### src/rtl/dsp_sample_ingress_if.sv
// Sample-in / packed-word-out handshake bundle for dsp_sample_ingress.
// The master modport is the producer/consumer side; the slave modport is the ingress block.
interface dsp_sample_ingress_if #(
    parameter int unsigned SAMPLE_W = 16
);
    logic                s_valid;
    logic [SAMPLE_W-1:0] s_data;
    logic                m_valid;
    logic [31:0]         m_data;
    logic                m_ready;

    modport master (
        output s_valid, s_data, m_ready,
        input  m_valid, m_data
    );

    modport slave (
        input  s_valid, s_data, m_ready,
        output m_valid, m_data
    );
endinterface

### src/rtl/dsp_sample_ingress.sv
// Packs signed ADC sample pairs into 32-bit SIMD words and buffers them in a show-ahead FIFO.
// Define INGRESS_DROP_CNT_EN to add a saturating drop_count output.
module dsp_sample_ingress #(
    parameter int unsigned FIFO_DEPTH = 16,
    parameter int unsigned SAMPLE_W   = 16
) (
    input  logic                        clk,
    input  logic                        rst,
    dsp_sample_ingress_if.slave         bus,
    input  logic                        core_ready,
    output logic [$clog2(FIFO_DEPTH):0] fifo_level,
    output logic                        overflow,
    input  logic                        clr_overflow
`ifdef INGRESS_DROP_CNT_EN
    ,
    output logic [15:0]                 drop_count
`endif
);
    localparam int unsigned PW = $clog2(FIFO_DEPTH);
    localparam logic [PW:0] FULL_LVL = (PW+1)'(FIFO_DEPTH);

    typedef enum logic {
        ST_EMPTY,
        ST_HALF
    } pack_state_t;

    pack_state_t   r_state;
    pack_state_t   w_state_nxt;
    logic [15:0]   r_lane0;
    logic [15:0]   w_lane_new;
    logic          w_lane0_load;
    logic          w_wr_req;
    logic          w_full;
    logic          w_nonempty;
    logic          w_push;
    logic          w_pop;
    logic          w_drop;
    logic [31:0]   r_mem [FIFO_DEPTH];
    logic [PW-1:0] r_wr_ptr;
    logic [PW-1:0] r_rd_ptr;
    logic [PW:0]   r_level;
    logic          r_overflow;

    assign w_lane_new = 16'($signed(bus.s_data));

    // Losing core_ready abandons any half-formed pair rather than stalling it.
    always_comb begin
        w_state_nxt  = r_state;
        w_lane0_load = 1'b0;
        w_wr_req     = 1'b0;
        if (!core_ready) begin
            w_state_nxt = ST_EMPTY;
        end else if (bus.s_valid) begin
            case (r_state)
                ST_EMPTY: begin
                    w_lane0_load = 1'b1;
                    w_state_nxt  = ST_HALF;
                end
                ST_HALF: begin
                    w_wr_req    = 1'b1;
                    w_state_nxt = ST_EMPTY;
                end
                default: w_state_nxt = ST_EMPTY;
            endcase
        end
    end

    always_ff @(posedge clk or posedge rst) begin
        if (rst) begin
            r_state <= ST_EMPTY;
            r_lane0 <= '0;
        end else begin
            r_state <= w_state_nxt;
            if (w_lane0_load) r_lane0 <= w_lane_new;
        end
    end

    // Fullness is judged on the level at the start of the cycle, so a same-cycle pop cannot rescue a word.
    assign w_full     = (r_level == FULL_LVL);
    assign w_nonempty = (r_level != '0);
    assign w_push     = w_wr_req & ~w_full;
    assign w_drop     = w_wr_req &  w_full;
    assign w_pop      = w_nonempty & bus.m_ready;

    always_ff @(posedge clk) begin
        if (w_push) r_mem[r_wr_ptr] <= {w_lane_new, r_lane0};
    end

    always_ff @(posedge clk or posedge rst) begin
        if (rst) begin
            r_wr_ptr <= '0;
            r_rd_ptr <= '0;
            r_level  <= '0;
        end else begin
            if (w_push) r_wr_ptr <= r_wr_ptr + PW'(1);
            if (w_pop)  r_rd_ptr <= r_rd_ptr + PW'(1);
            case ({w_push, w_pop})
                2'b10:   r_level <= r_level + (PW+1)'(1);
                2'b01:   r_level <= r_level - (PW+1)'(1);
                default: r_level <= r_level;
            endcase
        end
    end

    always_ff @(posedge clk or posedge rst) begin
        if (rst) begin
            r_overflow <= 1'b0;
        end else if (w_drop) begin
            r_overflow <= 1'b1;
        end else if (clr_overflow) begin
            r_overflow <= 1'b0;
        end
    end

`ifdef INGRESS_DROP_CNT_EN
    logic [15:0] r_drop_cnt;

    always_ff @(posedge clk or posedge rst) begin
        if (rst) begin
            r_drop_cnt <= '0;
        end else if (w_drop) begin
            if (r_drop_cnt != '1) r_drop_cnt <= r_drop_cnt + 16'd1;
        end else if (clr_overflow) begin
            r_drop_cnt <= '0;
        end
    end

    assign drop_count = r_drop_cnt;
`endif

    assign bus.m_valid = w_nonempty;
    assign bus.m_data  = w_nonempty ? r_mem[r_rd_ptr] : '0;
    assign fifo_level  = r_level;
    assign overflow    = r_overflow;
endmodule
### src/flat_wrapper.sv
// flat-port wrapper written by rule: the top's interface ports become plain ports
module dsp_sample_ingress_flat 
#(
    parameter int unsigned FIFO_DEPTH = 16,
    parameter int unsigned SAMPLE_W   = 16
)
  (clk, rst, core_ready, fifo_level, overflow, clr_overflow, bus_s_valid, bus_s_data, bus_m_ready, bus_m_valid, bus_m_data);
  dsp_sample_ingress_if #(.SAMPLE_W(SAMPLE_W)) bus_i ();
  input  logic clk;
  input  logic rst;
  input  logic core_ready;
  output logic [$clog2(FIFO_DEPTH):0] fifo_level;
  output logic overflow;
  input  logic clr_overflow;
  input wire logic [$bits(bus_i.s_valid)-1:0] bus_s_valid;
  input wire logic [$bits(bus_i.s_data)-1:0] bus_s_data;
  input wire logic [$bits(bus_i.m_ready)-1:0] bus_m_ready;
  output wire logic [$bits(bus_i.m_valid)-1:0] bus_m_valid;
  output wire logic [$bits(bus_i.m_data)-1:0] bus_m_data;
  assign bus_i.s_valid = bus_s_valid;
  assign bus_i.s_data = bus_s_data;
  assign bus_i.m_ready = bus_m_ready;
  assign bus_m_valid = bus_i.m_valid;
  assign bus_m_data = bus_i.m_data;
  dsp_sample_ingress #(.FIFO_DEPTH(FIFO_DEPTH), .SAMPLE_W(SAMPLE_W)) u_core (.clk(clk), .rst(rst), .bus(bus_i), .core_ready(core_ready), .fifo_level(fifo_level), .overflow(overflow), .clr_overflow(clr_overflow));
endmodule
### config.mk
export PLATFORM = ihp-sg13g2
export DESIGN_NAME = dsp_sample_ingress_flat
export DESIGN_NICKNAME = d
export VERILOG_FILES = /design/src/rtl/dsp_sample_ingress_if.sv /design/src/rtl/dsp_sample_ingress.sv /design/src/flat_wrapper.sv
export SDC_FILE = /design/constraint.sdc
export NUM_CORES = 1
export LEC_CHECK = 0
export BUFFER_PORTS_ARGS = -buffer_cell sg13g2_buf_2
export CAP_MARGIN = 20
export CORE_UTILIZATION = 45
export CTS_CLUSTER_DIAMETER = 40
export DETAILED_ROUTE_END_ITERATION = 8
export HOLD_SLACK_MARGIN = 0.1
export PLACE_DENSITY_LB_ADDON = 0.08
export SYNTH_ARGS = -nofsm -noshare
export SYNTH_HDL_FRONTEND = slang
export SYNTH_SLANG_ARGS = --single-unit
### constraint.sdc
create_clock -name clk -period 1.7 [get_ports clk]
set_clock_uncertainty 0.05 [all_clocks]
set_input_delay 0.34 -clock clk [delete_from_list [all_inputs] [get_ports clk]]
set_output_delay 0.34 -clock clk [all_outputs]
set_load 0.01 [all_outputs]
==> results.json, run 1 <==
{
  "clk_latency_ps": 400,
  "area_growth_syn_to_layout_pct": 30.0,
  "num_rows": 85,
  "track_usage_pct": 8.89,
  "synth_compound_area_share_pct": 1.13,
  "synth_top_cell_by_area": "dfrbpq_1",
  "routed_wl_um": 86100,
  "ctsHtreeMaxLevel": 5,
  "p_seq_share_pct": 39.6,
  "status": "complete, but fails checks",
  "p_per_area_nw_per_um2": 871,
  "violations": "max-fanout violations, negative setup slack",
  "startpoint": "u_core.r_rd_ptr[1]",
  "synth-xor-area-share_pct": 0.339,
  "synth_comb_area_leader": "multiplexers",
  "antenna_left": 0,
  "synth_simple_gate_area_share_pct": 2.16,
  "antenna_found_initial": 0,
  "p_leak_nw": 3240,
  "rsz0062_at_grt": "true",
  "holdCritPathClass": "in -> reg",
  "cap_violations": 0,
  "fin_nets": 2494,
  "taps": 0,
  "synth_area_leaders": "dfrbpq_1 56%, mux2_1 22%, mux4_1 10%",
  "synth_area_um2": 47200,
  "crit_path_end_kind": "output pin",
  "mostFrequentLayoutCells": "556 x mux2_1, 542 x dfrbpq_1, 512 x tiehi",
  "overflow": 0,
  "cts_made_buffers": 174,
  "ys_seq_area_share_pct": 56.4,
  "path_max_fanout": 7,
  "path_delay_family": "buffers and inverters",
  "critPathMaxStageDelay_ps": 240,
  "setup_viol": 32,
  "min_period_over_period_pct": 116,
  "required_ps": 1310,
  "path_cells": "buf_8, buf_16, buf_16, mux4_1, mux2_1, a22oi_1, nand2_1, buf_2",
  "worst-path-buf-inv": 4,
  "antenna_cells": 0,
  "io_buffers": 60,
  "clk_pin_slew_ps": 20,
  "drc": 0,
  "cts_tree": "built",
  "fmax_mhz": 505,
  "vias": 14600,
  "synth.distinct_cells": 30,
  "grt_max_degree": 17,
  "finalCriticalPeriod_ps": 1980,
  "start_util_pct": 45.4,
  "clk_path_buf_depth": 4,
  "wl_per_cell_um": 33.8,
  "cts.sinks": 543,
  "hpwl_um": 62100,
  "final.fill_count": 4838,
  "setup_slack_ps": -280,
  "timing.rr.start": "u_core.fifo_level[0]",
  "combPwrFrac_pct": 19.6,
  "swShare_pct": 19.5,
  "synth_area_per_cell_um2": 29.1,
  "yosysWarnings": 1,
  "intPower_mw": 43.0,
  "dp_worst_setup_slack_ps": -23.4,
  "worst-setup-path-type": "reg -> out",
  "root_buffer": "buf_16",
  "grt_pass1_wl_um": 129000,
  "syn_inst": 1618,
  "worst_slew_pin_slew_ps": 332,
  "synthMuxAreaShare_pct": 31.9,
  "synth_top_area_share_pct": 56.4,
  "critPathArrivalTime_ps": 1590,
  "layout_commonest_cell": "mux2_1",
  "core_area_um2": 104000,
  "fp.dieW_um": 359,
  "die_h_um": 359,
  "critical_path.startpoint_type": "flop",
  "synth-seq-cells": 543,
  "layout-drive-gt1-share_pct": 19.8,
  "crit_path_frequent_cell": "buf_16",
  "routabilityCongestion": 0.461,
  "slew_violations": 0,
  "peakVddDrop_uv": 23500,
  "maxSlewHeadroom_pct": 86.8,
  "clkPwrFrac_pct": 40.8,
  "die-area_um2": 129000,
  "power.total_mw": 53.4,
  "drv_fanout": 1,
  "drt_iter0_markers": 562,
  "vias_per_cell": 5.72,
  "switchingPower_mw": 10.4,
  "drt_pass1_iterations": 4,
  "num_io_pins": 61,
  "whs_ps": 178,
  "grt_pass1_vias": 16300,
  "min_from": "bus_s_data[8]",
  "hold_violations": 0,
  "ys.flop_type": "dfrbpq_1",
  "cp_slowest_cell": "dfrbpq_2"
}
==> registers in the layout, indices dropped and copies added (netlist names) <==
register           count
u_core.overflow        1
u_core.r_wr_ptr        4
u_core.r_mem         512
u_core.r_rd_ptr        4
u_core.r_lane0        16
u_core.fifo_level      5
u_core.r_state         1
==> synth_stat cells (all sizes together) (2+ instances only) <==
cell type,n
a21oi,8
a221oi,2
a22oi,32
and2,4
and3,2
buf,198
dfrbpq,543
inv,6
mux2,561
mux4,128
nand2,73
nand2b,2
nand3,16
nand4,10
nor2,6
nor2b,4
nor4,2
o21ai,7
xnor2,10
==> layer usage <==
layer	share of wire [%]	up-vias	wire (um)	GRT usage, %
Metal1	-	7790	-	-
Metal2	53	6683	46000	20.9
Metal3	46	103	39600	15.1
Metal4	0.62	2	533	0
Metal5	0.016	-	14	0
==> final timing paths <==
kind	end	slack (ps)	depth (start not counted)
worst max-delay path	bus_m_data[22]	-280	8
worst min-delay path	u_core.r_mem[14][24]	180	2
worst max register to register	u_core.r_mem[12][8]	130	10
worst min register to register	u_core.overflow	240	2
max in group asynchronous	u_core.r_wr_ptr[3]	1050	3
min in group asynchronous	u_core.r_rd_ptr[1]	320	2
==> cell type report <==
cell class	instances	area, um^2	share of cell area (%)
clock buffers	193	8450	13.8
clock inverters	60	426	0.696
inverters	6	32.7	0.0533
multi-input cells	870	16800	27.5
flip-flops and latches	543	26600	43.4
tie cells	512	3720	6.06
repair buffers	365	5230	8.54
==> logic make-up (layout without fill, tap and decap cells) <==
logic type                count (synthesis)  after routing
DFF                                     543            543
other                                     1            512
AOI/OAI and AO/OA                        50             50
buffers and inverters                   204            624
and+or+nand+nor                         120            120
xor gates and xnor gates                 11             11
muxes                                   689            689
==> power by group through the flow <==
stage	Clock (mW)	Sequential, mW	Combinational [mW]
after floorplan	0	20.8	7.30
after global placement	0	21.2	9.62
after detailed placement	0	21.2	9.65
after CTS	21.9	21.1	10.4
after global routing	22.6	21.3	11.1
final	21.8	21.1	10.5
==> metrics by stage <==
stage	cell area (um^2)	TNS [ps]	cells	util, %
2_1_floorplan	50900	0	2129	-
3_3_place_gp	51100	-44.9	2257	49.3
3_5_place_dp	51100	-379	2257	49.3
4_1_cts	61000	-9680	2543	58.7
5_1_grt	61300	-12930	2549	59.1
6_report	61300	-6850	2549	59.1
==> what timing repair did <==
item | CTS | global route
endpoints found under the hold margin | 42 | 0
resized for setup | 69 | 42
pin swaps | 39 | 18
endpoints found under the setup margin | 43 | 246
setup buffers | 15 | 10
hold buffers | 18 | 0
No activity file was read; power rests on OpenSTA's default activity.
==> inputs of run 2 (changes only) <==
clock period = 2.39 ns   (was 1.7 ns; I/O delays follow)
==> run 2 against run 1 <==
Against the previous run:
- the run ends with max-fanout violations unresolved
- largest power group unchanged
- combinational power shrank 37%
- highest routed layer is now Metal4
- core utilization shrank 2.1 points
- setup slack gained 480 ps
- global-route usage shrank 0.21 points
- power shrank 30%
- register-to-register slack gained 410 ps
- via count shrank 0.77%
- first-iteration DRC count shrank 2.0%
- cell area shrank 3.6%
- final cell count shrank 1.8%
- sequential power shrank 28%
- die area is the same
==> results.json, run 2 (synthesis results as in run 1) <==
{
  "status": "complete, but fails checks",
  "violations": "max-fanout violations",
  "routed_wl_um": 84500,
  "core_area_um2": 104000,
  "largest_register_ffs": 512,
  "r2r_setup_slack_ps": 540,
  "area_growth_syn_to_layout_pct": 25.3,
  "grt_pass1_wl_um": 126000,
  "cts.sinks": 543,
  "min_period_over_period_pct": 91.8,
  "overflow": 0,
  "finalCriticalPeriod_ps": 2190,
  "critPathMaxStageDelay_ps": 280,
  "startpoint": "u_core.r_rd_ptr[1]",
  "drv_fanout": 1,
  "clk_path_buf_depth": 4,
  "finalSetupTns_ps": 0,
  "antenna_left": 0,
  "taps": 0,
  "grt_pass1_vias": 16200,
  "crit_path_end_kind": "output pin",
  "num_rows": 85,
  "post-place-cells": 2241,
  "setup_viol": 0,
  "reg2regPathDepth": 8,
  "wl_metal3_um": 38600,
  "rsz0062_at_grt": "true",
  "antenna_cells": 0,
  "mostFrequentLayoutCells": "561 x mux2_1, 539 x dfrbpq_1, 512 x tiehi",
  "antenna_found_initial": 0,
  "layout_commonest_cell": "mux2_1",
  "track_usage_pct": 8.68,
  "path_max_fanout": 8,
  "ctsHtreeMaxLevel": 5,
  "cp_slowest_cell": "mux4_1",
  "hpwl_um": 61200,
  "fin_area_um2": 59100,
  "clk_pin_slew_ps": 20,
  "holdCritPathClass": "in -> reg",
  "peakVddDrop_uv": 10400,
  "cts_made_buffers": 172,
  "cts_tree": "built",
  "dp_worst_setup_slack_ps": 273,
  "cap_violations": 0,
  "timing.rr.start": "u_core.fifo_level[2]",
  "wl_metal2_um": 45100,
  "place_area_um2": 50000,
  "p_per_area_nw_per_um2": 629,
  "regMostFlops": "u_core.r_mem",
  "worst_slew_pin_slew_ps": 406,
  "drt_iter0_markers": 551,
  "clk_latency_ps": 400,
  "setup_slack_ps": 196,
  "crit_end": "bus_m_data[18]",
  "metal4_length_um": 877,
  "critPathArrivalTime_ps": 1670,
  "num_io_pins": 61,
  "fmax_mhz": 456,
  "critical_path.startpoint_type": "flop",
  "required_ps": 1860,
  "die-area_um2": 129000,
  "routabilityCongestion": 0.454,
  "path_cells": "buf_8, buf_4, mux4_1, mux2_1, a22oi_1, nand2_1, buf_2",
  "vias": 14500,
  "worst-setup-path-type": "reg -> out",
  "instances_no_fill": 2502,
  "fin_nets": 2443,
  "layout-drive-gt1-share_pct": 16.0,
  "drt_pass1_iterations": 4,
  "io_buffers": 60,
  "r2r-end": "u_core.r_mem[3][15]",
  "maxSlewHeadroom_pct": 83.8,
  "vias_per_cell": 5.78,
  "wl_per_cell_um": 33.8,
  "root_buffer": "buf_16",
  "p_leak_nw": 3300,
  "drc": 0,
  "grt_max_degree": 17,
  "die_h_um": 359,
  "fp.dieW_um": 359,
  "slew_violations": 0,
  "hold_violations": 0,
  "start_util_pct": 45.4
}
-- run 2: cell count changes in the layout (fill, tap and decap cells not counted), sizes merged --
cell / delta
buf: -33
dlygate4sd3: -16
inv: +2
-- run 2: layer usage --
metal / share of wire, % / GRT usage, %
Metal2: 53 / 20.3
Metal3: 46 / 14.8
Metal5: 0 / 0
Metal4: 1.0 / 0.0459
-- run 2: layout make-up --
| type | count | area (um^2) |
|---|---|---|
| Fill cell | 5057 | 44700 |
| Multi-Input combinational cell | 870 | 16800 |
| Clock buffer | 193 | 8470 |
| Tie cell | 512 | 3720 |
| Clock inverter | 62 | 408 |
| Timing Repair Buffer | 316 | 3050 |
| Inverter | 6 | 34.5 |
| Sequential cell | 543 | 26600 |
-- run 2: what timing repair did --
item	4_1_cts	5_1_grt
endpoints found under the setup margin	25	29
resized for setup	11	29
hold buffers	0	2
setup buffers	0	4
pin swaps	0	2
endpoints found under the hold margin	0	2
-- run 2: metrics by stage --
step / util (%) / hold WS [ps] / total power, mW
floorplan: - / 244 / 20.0
finish: 56.9 / 233 / 37.1
global placement: 48.1 / 227 / 21.6
global route: 56.9 / 131 / 38.3
CTS: 56.7 / 114 / 37.2
detailed placement: 48.1 / 235 / 21.7
-- run 2: how the worst min path moves through the flow --
| stage | from | to | slack (ps) | depth (start not counted) |
|---|---|---|---|---|
| final | bus_s_data[13] | u_core.r_mem[13][29] | 230 | 2 |
| after global routing | bus_s_data[13] | u_core.r_mem[13][29] | 130 | 2 |
| after CTS | clr_overflow | u_core.overflow | 110 | 2 |
| after detailed placement | u_core.overflow | u_core.overflow | 230 | 2 |
| after global placement | u_core.overflow | u_core.overflow | 230 | 2 |
| after floorplan | u_core.overflow | u_core.overflow | 240 | 2 |
-- run 2: critical path: cells and delay by family (launching register included) --
kind | cells | cell delay (ps)
multiplexers | 2 | 410
flip-flops | 1 | 230
AO/OA/AOI/OAI | 1 | 120
buffers and inverters | 3 | 400
AND/OR/NAND/NOR | 1 | 80
-- run 2: power by group --
group	switching (mW)	internal [mW]	total [mW]
Clock	4.07	11.4	15.5
Combinational	2.50	4.06	6.57
Sequential	0.642	14.4	15.1
==> inputs of run 3 (changes only) <==
PLACE_DENSITY_LB_ADDON = 0.3   (was 0.08)
==> run 3 against run 2 <==
Against the previous run:
- the run still ends with max-fanout violations unresolved
- power barely moved
- register-to-register slack got worse by 110 ps
- routed wire length fell by 1.7%
- non-clock buffer count fell by 11
- clock power barely moved
- sequential power barely moved
- highest routed layer unchanged
- global-route usage fell by 0.17 points
==> results.json, run 3 (synthesis results as in run 1) <==
{
  "die-area_um2": 129000,
  "cap_violations": 0,
  "io_buffers": 60,
  "violations": "max-fanout violations",
  "drt_iter0_markers": 523,
  "maxSlewHeadroom_pct": 80.7,
  "crit_path_frequent_cell": "buf_8",
  "p_leak_nw": 3330,
  "peakVddDrop_uv": 18900,
  "overflow": 0,
  "clk_path_buf_depth": 4,
  "root_buffer": "buf_16",
  "critPathMaxStageDelay_ps": 260,
  "min_from": "clr_overflow",
  "antenna_left": 0,
  "finalCriticalPeriod_ps": 2270,
  "grt_max_degree": 17,
  "hold-path-cell-count": 2,
  "crit_path_end_kind": "output pin",
  "final.fill_count": 4975,
  "cts_made_buffers": 162,
  "min_period_over_period_pct": 94.8,
  "multi_input_area_um2": 16800,
  "slew_violations": 0,
  "taps": 0,
  "clk_pin_slew_ps": 20,
  "largest_register_ffs": 512,
  "path_cells": "buf_8, buf_8, buf_4, mux4_1, mux2_1, a22oi_1, nand2_1, buf_2",
  "finalSetupTns_ps": 0,
  "fp.dieW_um": 359,
  "drt_pass1_iterations": 4,
  "worst_slew_pin_slew_ps": 484,
  "hold_end": "u_core.overflow",
  "critical_path_depth": 8,
  "grt_pass1_vias": 16200,
  "r2r-end": "u_core.r_mem[4][30]",
  "r2r_setup_slack_ps": 430,
  "worst-setup-path-type": "reg -> out",
  "routabilityCongestion": 0.462,
  "seqCellArea_um2": 26600,
  "holdCritPathClass": "in -> reg",
  "cp_slowest_cell": "mux4_1",
  "path_delay_family": "buffers and inverters",
  "start_util_pct": 45.4,
  "reg2regPathDepth": 8,
  "core_area_um2": 104000,
  "power.total_mw": 37.2,
  "hpwl_um": 59900,
  "vias": 14600,
  "dp_worst_setup_slack_ps": 153,
  "antenna_cells": 0,
  "antenna_found_initial": 0,
  "wl_per_cell_um": 33.4,
  "required_ps": 1860,
  "regMostFlops": "u_core.r_mem",
  "cts.sinks": 543,
  "die_h_um": 359,
  "setup_viol": 0,
  "critical_path.startpoint_type": "flop",
  "num_io_pins": 61,
  "setup_slack_ps": 124,
  "rsz0062_at_grt": "true",
  "vias_per_cell": 5.87,
  "cts_tree": "built",
  "fmax_mhz": 441,
  "fin_nets": 2422,
  "mostFrequentLayoutCells": "561 x mux2_1, 541 x dfrbpq_1, 512 x tiehi",
  "worst-path-buf-inv": 4,
  "hold_violations": 0,
  "layout_commonest_cell": "mux2_1",
  "grt_pass1_wl_um": 126000,
  "routed_wl_um": 83100,
  "status": "complete, but fails checks",
  "p_per_area_nw_per_um2": 631,
  "track_usage_pct": 8.51,
  "drv_fanout": 1,
  "clk_latency_ps": 390,
  "layout-drive-gt1-share_pct": 16.3,
  "path_max_fanout": 7,
  "drc": 0,
  "area_growth_syn_to_layout_pct": 24.8,
  "ctsHoldBuffers": 0,
  "timing.rr.start": "u_core.fifo_level[1]",
  "critPathArrivalTime_ps": 1740,
  "num_rows": 85,
  "ctsHtreeMaxLevel": 5
}
==> run 3: report_power, final <==
group / internal, mW / total, mW / switching (mW)
combinational: 3.95 / 6.47 / 2.51
clock: 11.6 / 15.7 / 4.05
sequential: 14.4 / 15.0 / 0.621
total: 30.0 / 37.2 / 7.19
==> run 3: final cells by class <==
type,instances,area share [%]
Tie cell,512,6.31
Clock buffer,197,14.6
Timing Repair Buffer,305,4.67
Clock inverter,52,0.614
Sequential cell,543,45.2
Inverter,6,0.0586
Multi-Input combinational cell,870,28.5
==> run 3: repair_timing <==
| action | CTS | global route |
|---|---|---|
| setup buffers | 1 | 2 |
| setup endpoints to repair | 23 | 26 |
| gates resized for setup | 9 | 16 |
| pin swaps | 1 | 2 |
==> run 3: per-stage QoR <==
| step | utilization, % | std cells | hold slack [ps] | instance area (um^2) |
|---|---|---|---|---|
| after floorplan | - | 2129 | 244 | 50900 |
| after global placement | 48.0 | 2233 | 228 | 49800 |
| after detailed placement | 48.0 | 2233 | 237 | 49800 |
| after CTS | 56.6 | 2483 | 138 | 58800 |
| after global routing | 56.7 | 2485 | 142 | 58900 |
| final | 56.7 | 2485 | 180 | 58900 |
==> run 3: metal layers <==
metal	track usage (%)	wire, um	vias up
Metal2	20.9	45600	6804
Metal5	0	0	-
Metal1	-	-	7643
Metal4	0.0656	887	0
Metal3	13.7	36700	142
==> run 3: worst max path at each step <==
stage	from	endpoint	slack, ps
after detailed placement	bus_s_valid	u_core.r_mem[6][23]	150
after CTS	u_core.r_rd_ptr[1]	bus_m_data[5]	5
after floorplan	u_core.r_rd_ptr[1]	bus_m_data[13]	770
after global routing	u_core.r_rd_ptr[1]	bus_m_data[27]	-9
after global placement	bus_s_valid	u_core.r_mem[6][23]	180
final	u_core.r_rd_ptr[1]	bus_m_data[17]	120
